[src/rtl/demux_1x2_4bit.sv]
`default_nettype none
// ============================================================================
// Module   : demux_1x2_4bit
// Purpose  : Steers a tagged word stream into two show-ahead channel FIFOs.
// Revision : 1.0 - initial release
// ============================================================================
module demux_1x2_4bit #(
  parameter int WIDTH = 4,
  parameter int DEPTH = 2
) (
  input  logic                       clk,
  input  logic                       rst,
  input  logic [WIDTH-1:0]           in_data,
  input  logic                       in_sel,
  input  logic                       in_valid,
  output logic                       in_ready,
  output logic [WIDTH-1:0]           a_data,
  output logic                       a_valid,
  input  logic                       a_ready,
  output logic [$clog2(DEPTH+1)-1:0] a_count,
  output logic [WIDTH-1:0]           b_data,
  output logic                       b_valid,
  input  logic                       b_ready,
  output logic [$clog2(DEPTH+1)-1:0] b_count
);

  localparam int c_PW = $clog2(DEPTH);
  localparam int c_CW = $clog2(DEPTH+1);

  logic [1:0]       w_push;
  logic [1:0]       w_pop;
  logic [1:0]       w_full;
  logic [1:0]       w_cons_ready;
  logic [WIDTH-1:0] w_head  [2];
  logic [c_CW-1:0]  w_count [2];

  assign w_cons_ready = {b_ready, a_ready};

  // A full channel only stalls words tagged for it.
  assign in_ready = in_sel ? ~w_full[1] : ~w_full[0];

  for (genvar ch = 0; ch < 2; ch++) begin : g_chan
    logic [WIDTH-1:0] r_mem [DEPTH];
    logic [c_PW-1:0]  r_wptr;
    logic [c_PW-1:0]  r_rptr;
    logic [c_CW-1:0]  r_count;
    logic             w_empty;

    assign w_empty     = (r_count == '0);
    assign w_full[ch]  = (r_count == c_CW'(DEPTH));
    assign w_push[ch]  = in_valid & in_ready & (in_sel == 1'(ch));
    assign w_pop[ch]   = ~w_empty & w_cons_ready[ch];
    assign w_head[ch]  = w_empty ? '0 : r_mem[r_rptr];
    assign w_count[ch] = r_count;

    always_ff @(posedge clk) begin
      if (rst) begin
        r_wptr  <= '0;
        r_rptr  <= '0;
        r_count <= '0;
        for (int i = 0; i < DEPTH; i++) begin
          r_mem[i] <= '0;
        end
      end else begin
        if (w_push[ch]) begin
          r_mem[r_wptr] <= in_data;
          r_wptr        <= r_wptr + c_PW'(1);
        end
        if (w_pop[ch]) begin
          r_rptr <= r_rptr + c_PW'(1);
        end
        // Occupancy is the sole source of full/empty, so pointers may wrap freely.
        case ({w_push[ch], w_pop[ch]})
          2'b10:   r_count <= r_count + c_CW'(1);
          2'b01:   r_count <= r_count - c_CW'(1);
          default: r_count <= r_count;
        endcase
      end
    end
  end

  assign a_data  = w_head[0];
  assign a_count = w_count[0];
  assign a_valid = (w_count[0] != '0);
  assign b_data  = w_head[1];
  assign b_count = w_count[1];
  assign b_valid = (w_count[1] != '0);

endmodule
`default_nettype wire

[config.mk]
export PLATFORM = ihp-sg13g2
export DESIGN_NAME = demux_1x2_4bit
export DESIGN_NICKNAME = d
export VERILOG_FILES = /design/src/rtl/demux_1x2_4bit.sv
export SDC_FILE = /design/constraint.sdc
export NUM_CORES = 1
export LEC_CHECK = 0
export BUFFER_PORTS_ARGS = -buffer_cell sg13g2_buf_2
export CAP_MARGIN = 30
export CORE_MARGIN = 22
export CORE_UTILIZATION = 45
export CTS_CLUSTER_DIAMETER = 30
export DETAILED_ROUTE_END_ITERATION = 8
export PLACE_DENSITY_LB_ADDON = 0.12
export SLEW_MARGIN = 20
export SYNTH_ARGS = -nofsm -noshare
export SYNTH_HDL_FRONTEND = slang
export SYNTH_SLANG_ARGS = --single-unit
[constraint.sdc]
create_clock -name clk -period 1 [get_ports clk]
set_input_delay 0.1 -clock clk [delete_from_list [all_inputs] [get_ports clk]]
set_output_delay 0.1 -clock clk [all_outputs]
set_load 0.03 [all_outputs]
# Yosys cells after proc, flatten, opt, wreduce, memory -nomap -nowiden
# Memories as Yosys holds them, arrays and structs flattened. A register that Yosys moved wholly into a read port is not among the register bits.
# Cells that the tools add are included.
# op_classes
n_bitwise	10
reduce_logical	8
add_sub_neg	8
mux	23
eq_ne	6
# op_table
operator	count
two-way mux 1 bit	17
two-way mux 4 bit	4
== test 2 bit, second input constant	4
one-hot mux 2 bit (2 select lines)	2
nonzero test 2 bit	4
OR reduction 4 bit	2
bitwise AND 1 bit	5
NOT 1 bit	5
adder 1 bit, second input constant	4
adder 2 x 1 -> 2 bit, second input constant	2
== test 2 x 1 -> 1 bit, second input constant	2
zero test 2 bit	2
subtractor 2 x 1 -> 2 bit, second input constant	2
# word_totals
out_inout_bits	15
ff_bits	8
ramBits	16
n_memories	2
# memory_table
memory	words	width	rd	rd_ports_with_merged_regs	wr	line	source
g_chan[0].r_mem	2	4	1	1	2	43	logic [WIDTH-1:0] r_mem [DEPTH];
g_chan[1].r_mem	2	4	1	1	2	43	

# Logic depth before layout (Yosys ltp)
# Gate-level depths: netlist (run 1).
# logic_depth
depth_word	10
depth_mapped	5
ltp_nobuf	3

# Worst setup path after synthesis (run 1)
# No wires, ideal clock.
# synth_timing
path_kind	register to register
start	register g_chan[0].r_count[0] (netlist: a_count[0])
end	memory g_chan[0].r_mem[1][0]
required_time_ns	0.882
setup_ns	0.118
setup_slack_ns	0.072
synth_period_minus_slack_ns	0.928
path_stages_with_launch	4
arrival_time_ns	0.810
cell_sequence	dfrbpq_1 nand2b_2 nand3_1 mux2_1
# synth_rtl
element	line	source
from (decl)	46	logic [c_CW-1:0] r_count;
from (signal assigned)	74	2'b10: r_count <= r_count + c_CW'(1);
from (signal assigned)	75	2'b01: r_count <= r_count - c_CW'(1);
from (signal assigned)	76	default: r_count <= r_count;
to (decl)	43	

# Final worst setup path (run 1)
# layout_timing
start	register g_chan[0].r_count[1] (netlist: a_count[1])
end	output in_ready
# layout_via
elab_chain_len	3
# layout_rtl
element	line	source
== test 2 bit	50	assign w_full[ch] = (r_count == c_CW'(DEPTH));
NOT 1 bit	40	assign in_ready = in_sel ? ~w_full[1] : ~w_full[0];
two-way mux 1 bit	40	
to (decl)	16	output logic in_ready,
# No other way between the ends.

==> results of run 1 <==
layout make-up:
type	count	area, sq um
multi-input cells	110	1190
tie cells	26	189
flip-flops and latches	26	1280
repair buffers	36	321
clock inverters	2	10.9
inverters	4	21.8
clock buffers	5	72.6
fillers	302	2260
Yosys cell counts:
cell type,n
nand2b_1,12
nand3b_1,4
a22oi_1,2
nor2b_1,24
buf_2,1
a21oi_1,16
and2_2,1
xor2_1,2
a21o_1,1
dfrbpq_1,26
tiehi,1
nor2_1,8
o21ai_1,6
nand2b_2,1
mux2_1,17
buf_1,4
and3_1,1
nor2b_2,1
nor3_2,1
nand3_1,2
or2_1,1
inv_1,4
nand4_1,1
nand2_1,9
worst max-delay path: stages, from the launching register on:
cell and delay [ps]:
dfrbpq_1 270, nand2b_2 110, nor2_1 80, a21oi_1 50, buf_2 120
per-layer routing:
metal,track usage [%],wire (um),vias to the layer above
Metal5,0,0,-
Metal4,0,51,0
Metal3,7.62,2010,16
Metal2,11.2,2350,503
Metal1,-,-,611
cells by family (layout without fill, tap and decap cells):
kind of cell              after synthesis  count (layout)  share of synthesized area [%]
xor gates and xnor gates                2               2                           1.15
and+or+nand+nor                        66              66                           24.1
AOI/OAI and AO/OA                      25              25                           9.29
DFF                                    26              26                           50.6
other                                   1              26                          0.288
muxes                                  17              17                           12.2
buffers and inverters                   9              47                           2.38
report_power, final:
part | switching [uW] | total [uW] | internal [uW]
Clock | 229 | 421 | 191
Combinational | 106 | 204 | 98.0
Sequential | 23.6 | 1480 | 1460
Total | 359 | 2110 | 1750
worst max path at each step:
stage	startpoint	end	slack (ps)	depth (start not counted)
after floorplan	a_count[0]	g_chan[0].r_mem[1][0]	70	3
after global placement	b_count[0]	g_chan[1].r_mem[0][1]	140	3
after detailed placement	b_count[0]	g_chan[1].r_mem[0][3]	90	3
after CTS	b_count[1]	in_ready	30	3
after global routing	a_count[1]	in_ready	0.8	4
final	a_count[1]	in_ready	80	4
placed cells by master, fill, tap and decap left out:
| cell | instances |
|---|---|
| dfrbpq_2 | 2 |
| nand3b_1 | 4 |
| and3_1 | 1 |
| tiehi | 26 |
| nand2_1 | 9 |
| dfrbpq_1 | 24 |
| nand4_1 | 1 |
| a21oi_1 | 16 |
| nor2_1 | 6 |
| nand3_1 | 2 |
| mux2_1 | 17 |
| inv_1 | 6 |
| or2_1 | 1 |
| and2_2 | 1 |
| buf_8 | 1 |
| nand2b_2 | 1 |
| nor3_2 | 1 |
| nor2b_2 | 2 |
| buf_2 | 24 |
| nand2b_1 | 12 |
| nor2b_1 | 23 |
| o21ai_1 | 6 |
| buf_4 | 5 |
| xor2_1 | 2 |
| nor2_2 | 2 |
| a21o_1 | 1 |
| a22oi_1 | 2 |
| buf_1 | 11 |
per-stage QoR:
stage,instances,util [%],setup WS [ps],hold WS (ps)
2_1_floorplan,171,-,72.0,237
3_3_place_gp,199,55.4,139,268
3_5_place_dp,199,55.4,93.4,269
4_1_cts,206,57.2,25.2,55.6
5_1_grt,209,57.7,0.763,50.6
6_report,209,57.7,78.0,58.8
sequential cells by signal, summed over array words and instances (netlist names), named ones only:
name / cells
a_count: 2
b_count: 2
g_chan.r_wptr: 2
g_chan.r_mem: 16
g_chan.r_rptr: 2
repair_timing:
action | CTS | global route
setup endpoints to repair | 6 | 4
hold buffers | 0 | 0
gates resized for setup | 3 | 2
setup buffers | 0 | 3
==> run metrics, run 1 <==
largest net degree at the start of global routing 9; part of the cycle the worst path needs 92.2%; Data required, critical path around 900 ps; CTS Buf Count 5; DR vias 1130; PwrDens 684 mW/mm^2; post-place instance area 0.00296 sq mm; starting density of the core 47.1%; std cell rows 19; Layout Nets between 200 and 250; Final Hold Violating Endpoints 0; WL final 4410 um; outcome finished, final reports clean; Worst VDD drop between 3000 and 4000 uV; Seq/Total Area, Yosys slightly above 50%; WHS Endpoint g_chan[1].r_wptr; Post-Syn Instances 146; Synth Area per Inst 17.2 sq um; hold depth 2; Crit. End Element output port; fmax 1080 MHz; GRT Total Usage roughly 4.6%; r2r endpoint g_chan[1].r_mem[0][3]; Netlist cell types 24; I/O pins 25; share of layout cells above drive strength 1 18.7%; Setup TNS Final 0 ps; tap cells 0; pins over their fanout limit 0; chip width approximately 120 um; reg-to-reg critical path startpoint b_count[0]; area of the die between 0.01 and 0.015 sq mm; initial antenna violation count 0; first-pass GRT wire length 6990 um; slew margin rel. 89.5%; I/O Buffers 24; DR WL/cell 21.1 um; RSZ-0062 raised after global routing no; Worst setup SP type flop; Clock Tree Root buf_4; grt ovf 0; Worst Path Class, Setup flop to output port; leak pwr roughly 0.15 uW; Final Power 2110 uW; cell taking the most area after synthesis dfrbpq_1; number of violations of the max-capacitance limit 0; chip height 119 um; Clk Latency, worst-skew pair around 200 ps; hold crit path type input port to flop; min cycle time layout 922 ps; DRC 0; top cell type's share of synthesized area 50.6%; Core Box Area between 0.005 and 0.006 sq mm; # H-tree levels 2; register bit count reported by yosys 26; mapped cell area 0.00252 sq mm; Placer Congestion slightly above 0.5; worst hold start rst; Yosys warnings 1; Vias/cell 5.41; CTS max path bufs 2; clk_skew 1.04 ps; flop2flop setup slack roughly 110 ps; vias in the first global route 1144; synth top area cells dfrbpq_1 51%, mux2_1 12%, nor2b_1 8.6%; Final Slew Violations 0; Clock Sinks 26; Design Area, Final 0.00308 sq mm; Slew @ Worst Pin 264 ps; first-pass detailed-route iteration total 4; critical path peak fanout 7; P&R area growth vs syn 22.3%; DP Wirelength 3420 um; ANT nets after route 0; clock transition at the registers of the reported paths 50 ps; crit path DAT about 820 ps; DR iter-0 viols 45; R2R depth 3; CTS tree built; Setup violations, final 0; Diodes inserted 0
Power figures use the tool's default switching activity.
==> run 2: changes to the inputs <==
Settings changed: CTS_BUF_LIST from default to sg13g2_buf_16.
Clock period 1 ns to 0.9 ns, I/O delays scaled along.
==> run 2 against run 1 <==
Sequential power increased by 12%; combinational power increased by 13%; final area increased by 4.8%; wire length decreased by 2.2%; clock-buffer cell count unchanged; via count decreased by 5.0%; core utilization increased by 2.8 points; clock skew about the same; flip-flop and latch count unchanged; largest power group unchanged; highest routed layer unchanged.
==> run metrics, run 2 (synthesis gave the netlist of run 1 again) <==
first-pass detailed-route iteration total 4; # fillers 291; routed wl Metal3 1970 um; DP Wirelength between 3000 and 4000 um; P&R area growth vs syn 28.2%; Clk Latency, worst-skew pair 130 ps; CTS max path bufs 2; Placer Congestion 0.502; DR iter-0 viols 38; r2r endpoint g_chan[0].r_mem[1][3]; Worst Path Class, Setup flop to flop; Vias/cell 5.18; hold depth 3; DRC 0; RSZ-0062 raised after global routing no; Final Power between 3000 and 4000 uW; Final Hold Violating Endpoints 0; slowest cell on the critical path dfrbpq_2; clk_skew around 1.2 ps; Slew @ Worst Pin around 220 ps; WL final between 4000 and 5000 um; worst hold start b_ready; CTS tree built; PwrDens about 950 mW/mm^2; Clock Sinks 26; commonest non-fill, non-tap cell in the layout buf_2; CP Cell Sequence nand2b_2 > nand3_1 > mux2_1; CTS Buf Count 5; # H-tree levels 2; post-place instance area slightly below 0.003 sq mm; outcome finished, final reports clean; Setup violations, final 0; vias in the first global route 1154; R2R depth 3; DR vias 1073; Final Slew Violations 0; share of layout cells above drive strength 1 21.3%; Data required, critical path between 900 and 1000 ps; I/O Buffers 24; Layout Nets 216; first-pass GRT wire length 6980 um; std cell rows 19; grt ovf 0; number of violations of the max-capacitance limit 0; DR WL/cell 20.8 um; worst stage delay on the critical path 220 ps; chip width between 100 and 150 um; slew margin rel. 91.3%; clock transition at the registers of the reported paths 20 ps; part of the cycle the worst path needs 95.0%; crit path DAT ~870 ps; Worst VDD drop between 6000 and 7000 uV; area of the die approximately 0.014 sq mm; I/O pins 25; post-CTS setup buffers 0; fmax 1170 MHz; hold crit path type input port to flop; starting density of the core approximately 47%; Post-CTS Hold Fix Bufs 0; area of the multi-input gates 0.00119 sq mm; critical path peak fanout 8; ANT nets after route 0; initial antenna violation count 0; WHS Endpoint b_count[1]; largest net degree at the start of global routing 9; GRT Total Usage 4.53%; chip height 119 um; Largest register FFs 16; reg-to-reg critical path startpoint a_count[0]; Worst setup SP type flop; Diodes inserted 0; largest register by flop count g_chan.r_mem; pins over their fanout limit 0; WP buf/inv 0; Crit. End Element flop; Cells after DPL 199; Reg area roughly 0.0013 sq mm; Resized cells post-CTS 2; Design Area, Final 0.00323 sq mm; Clock Tree Root buf_16; routed wl Metal4 ~31 um; flop2flop setup slack ~45 ps; Metal2 Wirelength 2310 um; hold_ws 217 ps; family with the most delay on the worst path simple AND/OR/NAND/NOR gates; min cycle time layout about 850 ps; most frequent cells in the layout 28 x buf_2, 26 x tiehi, 23 x nor2b_1, 23 x dfrbpq_1, 17 x mux2_1; Setup TNS Final 0 ps; Finished Layout Cells 207; Core Box Area 0.00534 sq mm; tap cells 0; leak pwr roughly 0.15 uW
-- run 2: cell count changes in the layout (fill, tap and decap cells not counted) --
| cell | before | now |
|---|---|---|
| buf_1 | 11 | 4 |
| buf_16 | 0 | 5 |
| buf_4 | 5 | 0 |
| buf_2 | 24 | 28 |
| dfrbpq_1 | 24 | 23 |
| dfrbpq_2 | 2 | 3 |
| inv_1 | 6 | 7 |
-- run 2: layer usage --
| layer | global-route usage [%] | vias up | part of all wire, % |
|---|---|---|---|
| Metal2 | 11.3 | 456 | 54 |
| Metal5 | 0 | - | 0 |
| Metal1 | - | 609 | - |
| Metal3 | 7.29 | 8 | 46 |
| Metal4 | 0 | 0 | 0.72 |
-- run 2: per-stage QoR --
| stage | util (%) | worst slack (ps) |
|---|---|---|
| after floorplan | - | 8.81 |
| after global placement | 55.5 | 71.0 |
| after detailed placement | 55.5 | 54.1 |
| after CTS | 60.1 | 14.7 |
| after global routing | 60.4 | 7.41 |
| final | 60.4 | 45.2 |
-- run 2: area by class of cell --
type	count	area share, %
flip-flops and latches	26	39.6
repair buffers	33	9.50
tie cells	26	5.85
inverters	4	0.675
clock inverters	3	0.506
clock buffers	5	7.03
multi-input cells	110	36.8
-- run 2: report_power, final --
| group | internal [uW] | total (uW) | switching [uW] |
|---|---|---|---|
| logic | 113 | 231 | 118 |
| registers | 1630 | 1660 | 25.9 |
| clock network | 819 | 1170 | 349 |
-- run 2: worst reg2reg max path: cells and delay by family, from the launching register on --
family,cells,stage delay [ps]
flops,1,220
simple gates,2,340
mux,1,180
-- run 2: how the worst max path moves through the flow --
stage                           from  cells past startpoint  slack, ps               endpoint
after floorplan           b_count[0]                      3          9  g_chan[1].r_mem[1][0]
final                     a_count[0]                      3         50  g_chan[0].r_mem[1][3]
after CTS                 b_count[1]                      4         10              b_data[2]
after detailed placement    in_valid                      4         50  g_chan[0].r_mem[1][0]
after global routing      a_count[0]                      3          7  g_chan[0].r_mem[1][0]
after global placement        in_sel                      4         70  g_chan[1].r_mem[1][1]
==> run 3: changes to the inputs <==
Settings changed: PLACE_DENSITY_LB_ADDON 0.12 to 0.15.
==> run 3 against run 2 <==
Die area did not move; largest power group unchanged; setup slack better by 8.1 ps; clock skew about the same; worst hold slack got worse by 80 ps; non-clock buffer count is 2 higher; final area increased by 0.45%; critical path depth increased by 1; highest routed layer unchanged; register-to-register slack improved by 20 ps; power is 0.32% higher; cell count rose by 0.97%; fmax is 0.96% higher; sequential share of layout area is 0.18 points lower.
==> run metrics, run 3 (synthesis gave the netlist of run 1 again) <==
outcome finished, final reports clean; DR WL/cell 21.3 um; commonest non-fill, non-tap cell in the layout buf_2; area of the die 0.0141 sq mm; crit path DAT 760 ps; hold crit path type input port to flop; area of the multi-input gates 0.00118 sq mm; Final Power 3070 uW; Core Box Area 0.00534 sq mm; GRT busiest layer Metal2; flop2flop setup slack approximately 70 ps; Vias/cell 5.20; Psw around 500 uW; min cycle time layout 847 ps; CTS max path bufs 2; Final Slew Violations 0; Placer Congestion 0.512; first-pass GRT wire length approximately 7100 um; DRC 0; share of total power in the clock network between 30% and 40%; I/O Buffers 24; part of the cycle the worst path needs 94.1%; Worst Path Class, Setup flop to output port; # fillers 283; R2R depth 3; P&R area growth vs syn 28.7%; Internal Power roughly 2600 uW; Data required, critical path 810 ps; combinational share of power 7.7%; Final Hold Violating Endpoints 0; ANT nets after route 0; pins over their fanout limit 0; CTS tree built; initial antenna violation count 0; vias in the first global route 1167; sequential share of power 54.0%; Worst setup SP type flop; Setup violations, final 0; CTS Buf Count 5; most frequent cells in the layout 28 x buf_2, 26 x tiehi, 23 x nor2b_1, 23 x dfrbpq_1, 17 x mux2_1; hold depth 2; number of violations of the max-capacitance limit 0; DP Wirelength 3480 um; chip height 119 um; Diodes inserted 0; slew margin rel. 90.7%; chip width 119 um; routed wl Metal4 53 um; post-place instance area 0.00298 sq mm; Clk Latency, worst-skew pair 140 ps; Metal4 Track Usage GR 0%; largest register by flop count g_chan.r_mem; Clock Sinks 26; fmax 1180 MHz; Reg area approximately 0.0013 sq mm; grt ovf 0; largest net degree at the start of global routing 9; starting density of the core 47.1%; GR Util Metal3 7.24%; std cell rows 19; clk_skew 0.741 ps; routed wl Metal3 between 1500 and 2000 um; I/O pins 25; Crit. End Element output port; leak pwr approximately 0.15 uW; critical path peak fanout 8; Global Route Metal2 Usage 11.8%; Metal2 Wirelength 2470 um; GRT Total Usage 4.62%; share of layout cells above drive strength 1 20.6%; WL final around 4400 um; DR iter-0 viols 57; Worst VDD drop 3040 uV; first-pass detailed-route iteration total 4; Setup TNS Final 0 ps; Design Area, Final 0.00324 sq mm; tap cells 0; # H-tree levels 2; clock transition at the registers of the reported paths roughly 20 ps; PwrDens 946 mW/mm^2; Largest register FFs 16; DR vias 1086; Switching Share around 16%; Clock Tree Root buf_16; RSZ-0062 raised after global routing no; Slew @ Worst Pin 234 ps; Layout Nets 218
## run 3: cell types whose count changed in the layout (fill, tap and decap cells not counted), sizes merged
cell,change
buf,+2
## run 3: per-layer routing
metal	vias to the layer above	part of all wire, %
Metal1	607	-
Metal2	471	55
Metal3	8	43
Metal4	0	1.2
Metal5	-	0
## run 3: path summary, 6_finish.rpt
path / start / to
max: a_count[0] / a_data[3]
min: rst / g_chan[1].r_wptr
max reg2reg: a_count[0] / g_chan[0].r_mem[0][0]
min reg2reg: g_chan[1].r_wptr / g_chan[1].r_wptr
## run 3: per-stage QoR
| step | hold WS (ps) | cells | util, % | setup slack, ps |
|---|---|---|---|---|
| floorplan | 227 | 171 | - | 8.81 |
| global placement | 276 | 200 | 55.7 | 77.6 |
| detailed placement | 286 | 200 | 55.7 | 43.3 |
| CTS | 141 | 208 | 60.3 | 20.8 |
| global route | 147 | 209 | 60.7 | 2.18 |
| finish | 137 | 209 | 60.7 | 53.3 |
## run 3: cell type report
cell class                      count  share of cell area, %
Clock inverter                      3                  0.504
Tie cell                           26                   5.82
Sequential cell                    26                   39.5
Timing Repair Buffer               35                   10.1
Clock buffer                        5                   6.99
Inverter                            4                  0.672
Multi-Input combinational cell    110                   36.4
## run 3: critical path, cell delays in order, from the launching register on
cell	delay (ps)
dfrbpq_2	220
nor2_1	70
buf_2	110
a21oi_1	90
buf_2	140
## run 3: power by group through the flow
stage                     combinational (uW)  clock, uW  sequential, uW
after global placement                   228          0            1670
after floorplan                          149          0            1670
after detailed placement                 232          0            1670
final                                    236       1170            1660
after global routing                     258       1220            1660
after CTS                                234       1180            1660
## run 3: repair_timing
item / 4_1_cts / 5_1_grt
endpoints found under the setup margin: 3 / 8
resized for setup: 2 / 2
hold buffers: 0 / 0
setup buffers: 0 / 1
endpoints found under the hold margin: 0 / 0
pin swaps: 0 / 0
